==> src/rtl/hazard_ctrl.sv <==
`default_nettype none
// ============================================================================
// Module      : hazard_ctrl
// Description : Pipeline hazard controller generating PC/IF-ID hold, ID/EX
//               bubble, flush and global freeze, with lost-cycle counters.
// Revision    : 1.0 - initial release
// ============================================================================
module hazard_ctrl #(
    parameter int MULDIV_LAT = 4
) (
    input  logic        clk,
    input  logic        rst,
    input  logic [4:0]  d_rs1_idx,
    input  logic [4:0]  d_rs2_idx,
    input  logic        d_use_rs1,
    input  logic        d_use_rs2,
    input  logic [4:0]  e_rd_idx,
    input  logic        e_is_load,
    input  logic        e_is_muldiv,
    input  logic        e_jb,
    input  logic        m_req,
    input  logic        m_ready,
    output logic        pc_hold,
    output logic        regd_hold,
    output logic        rege_bubble,
    output logic        flush,
    output logic        freeze,
    output logic        muldiv_busy,
    output logic [31:0] stall_cnt,
    output logic [31:0] flush_cnt
);

    typedef enum logic [0:0] {
        c_run    = 1'b0,
        c_muldiv = 1'b1
    } state_t;

    localparam logic [7:0]  c_cnt_init = 8'(MULDIV_LAT - 1);
    localparam logic [31:0] c_cnt_max  = 32'hFFFF_FFFF;

    state_t      r_state;
    logic [7:0]  r_cnt;
    logic        r_md_done;
    logic [31:0] r_stall_cnt;
    logic [31:0] r_flush_cnt;

    logic w_ld_use;
    logic w_md_start;
    logic w_mem_wait;
    logic w_freeze;
    logic w_flush;
    logic w_bubble;

    assign w_ld_use   = e_is_load && (e_rd_idx != 5'd0) &&
                        ((d_use_rs1 && (d_rs1_idx == e_rd_idx)) ||
                         (d_use_rs2 && (d_rs2_idx == e_rd_idx)));
    assign w_md_start = (r_state == c_run) && e_is_muldiv && !r_md_done;
    assign w_mem_wait = m_req && !m_ready;

    // Freeze dominates everything; a branch in turn masks the load-use bubble.
    assign w_freeze = w_mem_wait || w_md_start || (r_state == c_muldiv);
    assign w_flush  = !w_freeze && e_jb;
    assign w_bubble = !w_freeze && !e_jb && w_ld_use;

    always_comb begin
        pc_hold     = 1'b0;
        regd_hold   = 1'b0;
        rege_bubble = 1'b0;
        flush       = 1'b0;
        freeze      = 1'b0;
        muldiv_busy = 1'b0;
        if (!rst) begin
            pc_hold     = w_bubble;
            regd_hold   = w_bubble;
            rege_bubble = w_bubble;
            flush       = w_flush;
            freeze      = w_freeze;
            muldiv_busy = (r_state == c_muldiv);
        end
    end

    always_ff @(posedge clk or posedge rst) begin
        if (rst) begin
            r_state     <= c_run;
            r_cnt       <= 8'd0;
            r_md_done   <= 1'b0;
            r_stall_cnt <= 32'd0;
            r_flush_cnt <= 32'd0;
        end else begin
            case (r_state)
                c_run: begin
                    if (w_md_start) begin
                        r_state <= c_muldiv;
                        r_cnt   <= c_cnt_init;
                    end else if (!w_freeze) begin
                        // The completed op advances out of E on this edge.
                        r_md_done <= 1'b0;
                    end
                end
                c_muldiv: begin
                    r_cnt <= r_cnt - 8'd1;
                    if (r_cnt == 8'd1) begin
                        r_state   <= c_run;
                        r_md_done <= 1'b1;
                    end
                end
                default: r_state <= c_run;
            endcase

            if ((w_freeze || w_bubble) && (r_stall_cnt != c_cnt_max))
                r_stall_cnt <= r_stall_cnt + 32'd1;
            if (w_flush && (r_flush_cnt != c_cnt_max))
                r_flush_cnt <= r_flush_cnt + 32'd1;
        end
    end

    assign stall_cnt = r_stall_cnt;
    assign flush_cnt = r_flush_cnt;

endmodule
`default_nettype wire

==> config.mk <==
export PLATFORM = ihp-sg13g2
export DESIGN_NAME = hazard_ctrl
export DESIGN_NICKNAME = d
export VERILOG_FILES = /design/src/rtl/hazard_ctrl.sv
export SDC_FILE = /design/constraint.sdc
export NUM_CORES = 1
export LEC_CHECK = 0
export ABC_AREA = 1
export BUFFER_PORTS_ARGS = -buffer_cell sg13g2_buf_2
export CAP_MARGIN = 10
export CORE_AREA = 22 22 169 172
export CTS_BUF_LIST = sg13g2_buf_4 sg13g2_buf_8 sg13g2_buf_16
export CTS_CLUSTER_DIAMETER = 30
export CTS_CLUSTER_SIZE = 8
export DETAILED_ROUTE_END_ITERATION = 16
export DIE_AREA = 0 0 191 194
export GPL_TIMING_DRIVEN = 0
export PLACE_DENSITY = 0.51
export SETUP_SLACK_MARGIN = 0.2
export SKIP_LAST_GASP = 1
export SLEW_MARGIN = 30
export SYNTH_ARGS = -nofsm -noshare
export SYNTH_HDL_FRONTEND = slang
export SYNTH_SLANG_ARGS = --single-unit
==> constraint.sdc <==
create_clock -name clk -period 7.6 [get_ports clk]
set_input_delay 1.52 -clock clk [delete_from_list [all_inputs] [get_ports clk]]
set_output_delay 1.52 -clock clk [all_outputs]
set_load 0.05 [all_outputs]
==> results.py <==
metrics = {
    "detailed_routing": {
        "firstDrtPassIters": 4,
        "routed_via_density": 5.59,
        "wl_per_cell_microns": 24.6,
        "vias": 3398,
        "first_iter_violations": 175,
        "wl_microns": 15000,
        "ant_nets": 0,
        "remaining_drc_errors": 0,
    },
    "synth": {
        "ys_top_cells_by_area": "dfrbpq_1 49%, xnor2_1 9.6%, nand2_1 8.1%, o21ai_1 7.6%, inv_1 4.2%",
        "synth_area_sq_mm": 0.00742,
        "synth_top_area_share_pct": 48.8,
        "synth-seq-cells": 74,
        "synth.avg_cell_area_sq_um": 15.8,
        "synth_nets": 494,
        "ys.flop_type": "dfrbpq_1",
        "syn_inst": 470,
        "ys_warn_count": 1,
        "post-synth-top-area-cell": "dfrbpq_1",
        "yosysSeqAreaShare_pct": 48.8,
        "synth_cell_types": 26,
    },
    "worst_setup_path": {
        "rr_worst_depth": 16,
        "crit_chain": "buf_2, inv_1, a22oi_1, o21ai_1, nor4_1, nand4_1, nand2_1, nand4_1, nor2_1, buf_1, buf_2",
        "cp_top_family": "simple AND/OR/NAND/NOR gates",
        "cpMaxStageDelayCell": "nand4_1",
        "r2r-start": "stall_cnt[1]$_DFFE_PP0P_",
        "critPathKind": "in2out",
        "end_kind": "output port",
        "cpPeakStageDelay_ns": 0.14,
        "cp_num_buf_inv": 4,
        "arrival_ns": 2.57,
        "rrSetupSlack_ns": 4.27,
        "critPathLaunchType": "input port",
        "worstPathMaxFanout": 3,
        "crit_required_ns": 6.08,
        "rr_endpoint": "stall_cnt[0]$_DFFE_PP0P_",
    },
    "floorplanning": {
        "ioPinCount": 94,
        "initial_utilization_pct": 34.3,
        "rows": 39,
        "tap_cells": 0,
        "die_w_microns": 191,
        "die_area_sq_mm": 0.0371,
        "core-area_sq_mm": 0.0217,
        "dieHeight_microns": 194,
    },
    "power": {
        "powerDensity_mw_per_mm2": 138,
        "p_leak_uw": 0.835,
        "max-vdd-ir-drop_v": 0.00318,
    },
    "grt": {
        "antenna_found_initial": 0,
        "first_global_vias": 3510,
        "grt_max_degree": 17,
        "grt_pass1_wl_microns": 23100,
        "track_usage_pct": 5.60,
        "grt_overflow": 0,
    },
    "clocking": {
        "cts_hold_buf": 0,
        "cts_sinks": 74,
        "cts_buffer_depth": 2,
        "htree_levels": 4,
        "cts_resized": 0,
        "cts_tree": "built",
        "cts_setup_buffers": 0,
        "cts_root_buffer": "buf_8",
        "clk_pin_slew_ns": 0.03,
        "clkLatencyLatePin_ns": 0.30,
        "cts_inserted_buffers": 17,
    },
    "layout": {
        "drive_gt1_share_pct": 22.4,
        "final_cell_mix": "98 x buf_2, 83 x nand2_1, 74 x dfrbpq_1",
        "antenna_cells": 0,
        "synthToLayoutAreaGrowth_pct": 24.1,
        "fin_cells": 608,
        "fin_nets": 628,
        "final_common_cell": "buf_2",
    },
    "sta": {
        "layout_min_cycle_time_ns": 4.09,
        "min_period_over_period_pct": 53.8,
        "finalHoldViolCount": 0,
        "worst_pin_slew_ns": 0.290,
        "drv_fanout": 1,
        "timing.final.ws_setup_ns": 3.51,
        "drv_slew": 0,
        "final.setup_skew_ns": 0.0126,
        "fmax_ghz": 0.245,
        "setup_viol": 0,
        "rsz0062_at_grt": "no",
        "totalNegativeSetupSlack_ns": 0,
        "max-slew-margin-rel_pct": 88.5,
    },
    "placement": {
        "hpwl_microns": 11600,
        "place.port_buffers": 93,
        "place_congestion": 0.531,
        "place_ws_ns": 3.49,
        "placed_cells": 585,
    },
    "min_path": {
        "hp-class": "reg2reg",
        "hold_depth": 1,
        "worstHoldStart": "flush_cnt[8]$_DFFE_PP0P_",
        "holdPathEnd": "flush_cnt[8]$_DFFE_PP0P_",
    },
    "status": {
        "status": "finished, violations left",
        "violations": "fanout limit",
    },
    "run": {
        "cap_violations": 0,
    },
}
-- where the power goes --
group          switching, uW  internal, uW
Clock                    135           317
Combinational            114          74.7
Sequential              29.8           599
Total                    279           991
-- cell usage after synthesis (2+ instances only) --
cell / instances
inv_1: 57
dfrbpq_1: 74
and2_1: 2
nand2b_1: 8
xor2_1: 6
xnor2_1: 49
buf_8: 2
a21oi_1: 8
nor2_1: 25
nor3_2: 5
nand3_1: 18
buf_2: 5
buf_16: 5
nand4_1: 16
nor3_1: 12
buf_1: 5
nand2_2: 8
nand2_1: 83
nor2b_1: 9
o21ai_1: 62
nor4_1: 4
a21o_1: 3
-- metal layers --
| metal | track usage (%) | routed length (microns) | vias up |
|---|---|---|---|
| Metal1 | - | - | 1858 |
| Metal2 | 13.9 | 8130 | 1515 |
| Metal3 | 9.05 | 6760 | 25 |
| Metal4 | 0 | 80 | 0 |
| Metal5 | 0 | 0 | - |
-- kinds of logic (layout without fill, tap and decap cells) --
group,after synthesis,in the layout,synth area share (%)
buffers and inverters,74,212,8.97
DFF,74,74,48.8
xor gates and xnor gates,55,55,10.8
and+or+nand+nor,193,193,22.2
AOI/OAI and AO/OA,74,74,9.21
-- sequential cells by signal, indices dropped and copies added, names as in the netlist --
register and cells:
flush_cnt 32, stall_cnt 32, r_cnt 8, r_md_done 1, r_state 1
-- worst register-to-register path, stage delays in order, from the launching register on --
cell      delay [ns]
dfrbpq_1        0.23
nand3_1         0.22
nor3_2          0.17
nand4_1         0.25
nor3_2          0.16
nand4_1         0.26
nor3_2          0.20
nand4_1         0.28
nor3_2          0.18
nand4_1         0.28
nor3_2          0.26
nand3_1         0.14
nand2_2         0.08
buf_16          0.10
buf_16          0.07
buf_1           0.19
xnor2_1         0.14
-- final cells by class --
cell class / instances / area (sq um)
Buffer: 17 / 356
Clock buffer: 17 / 749
Inverter: 57 / 310
Multi-Input combinational cell: 322 / 3130
Sequential cell: 74 / 3630
Fill cell: 1333 / 12400
Timing Repair Buffer: 115 / 1000
Clock inverter: 6 / 32.7
-- worst max-delay path by stage --
stage,start,endpoint,slack [ns],cells after the start
6_report,e_rd_idx[2],rege_bubble,3.51,11
5_1_grt,e_rd_idx[2],regd_hold,3.34,11
4_1_cts,e_rd_idx[2],rege_bubble,3.49,11
3_5_place_dp,e_rd_idx[2],rege_bubble,3.49,11
3_3_place_gp,e_rd_idx[2],rege_bubble,3.52,11
2_1_floorplan,e_rd_idx[2],regd_hold,3.37,9
-- per-stage QoR --
stage,area [sq um],hold WS (ns),util (%),total power [uW]
2_1_floorplan,7420,0.270,-,769
3_3_place_gp,8270,0.280,38.2,820
3_5_place_dp,8430,0.291,38.9,825
4_1_cts,9210,0.298,42.5,1280
5_1_grt,9210,0.311,42.5,1320
6_report,9210,0.295,42.5,1270
(Power assumes the default switching activity.)
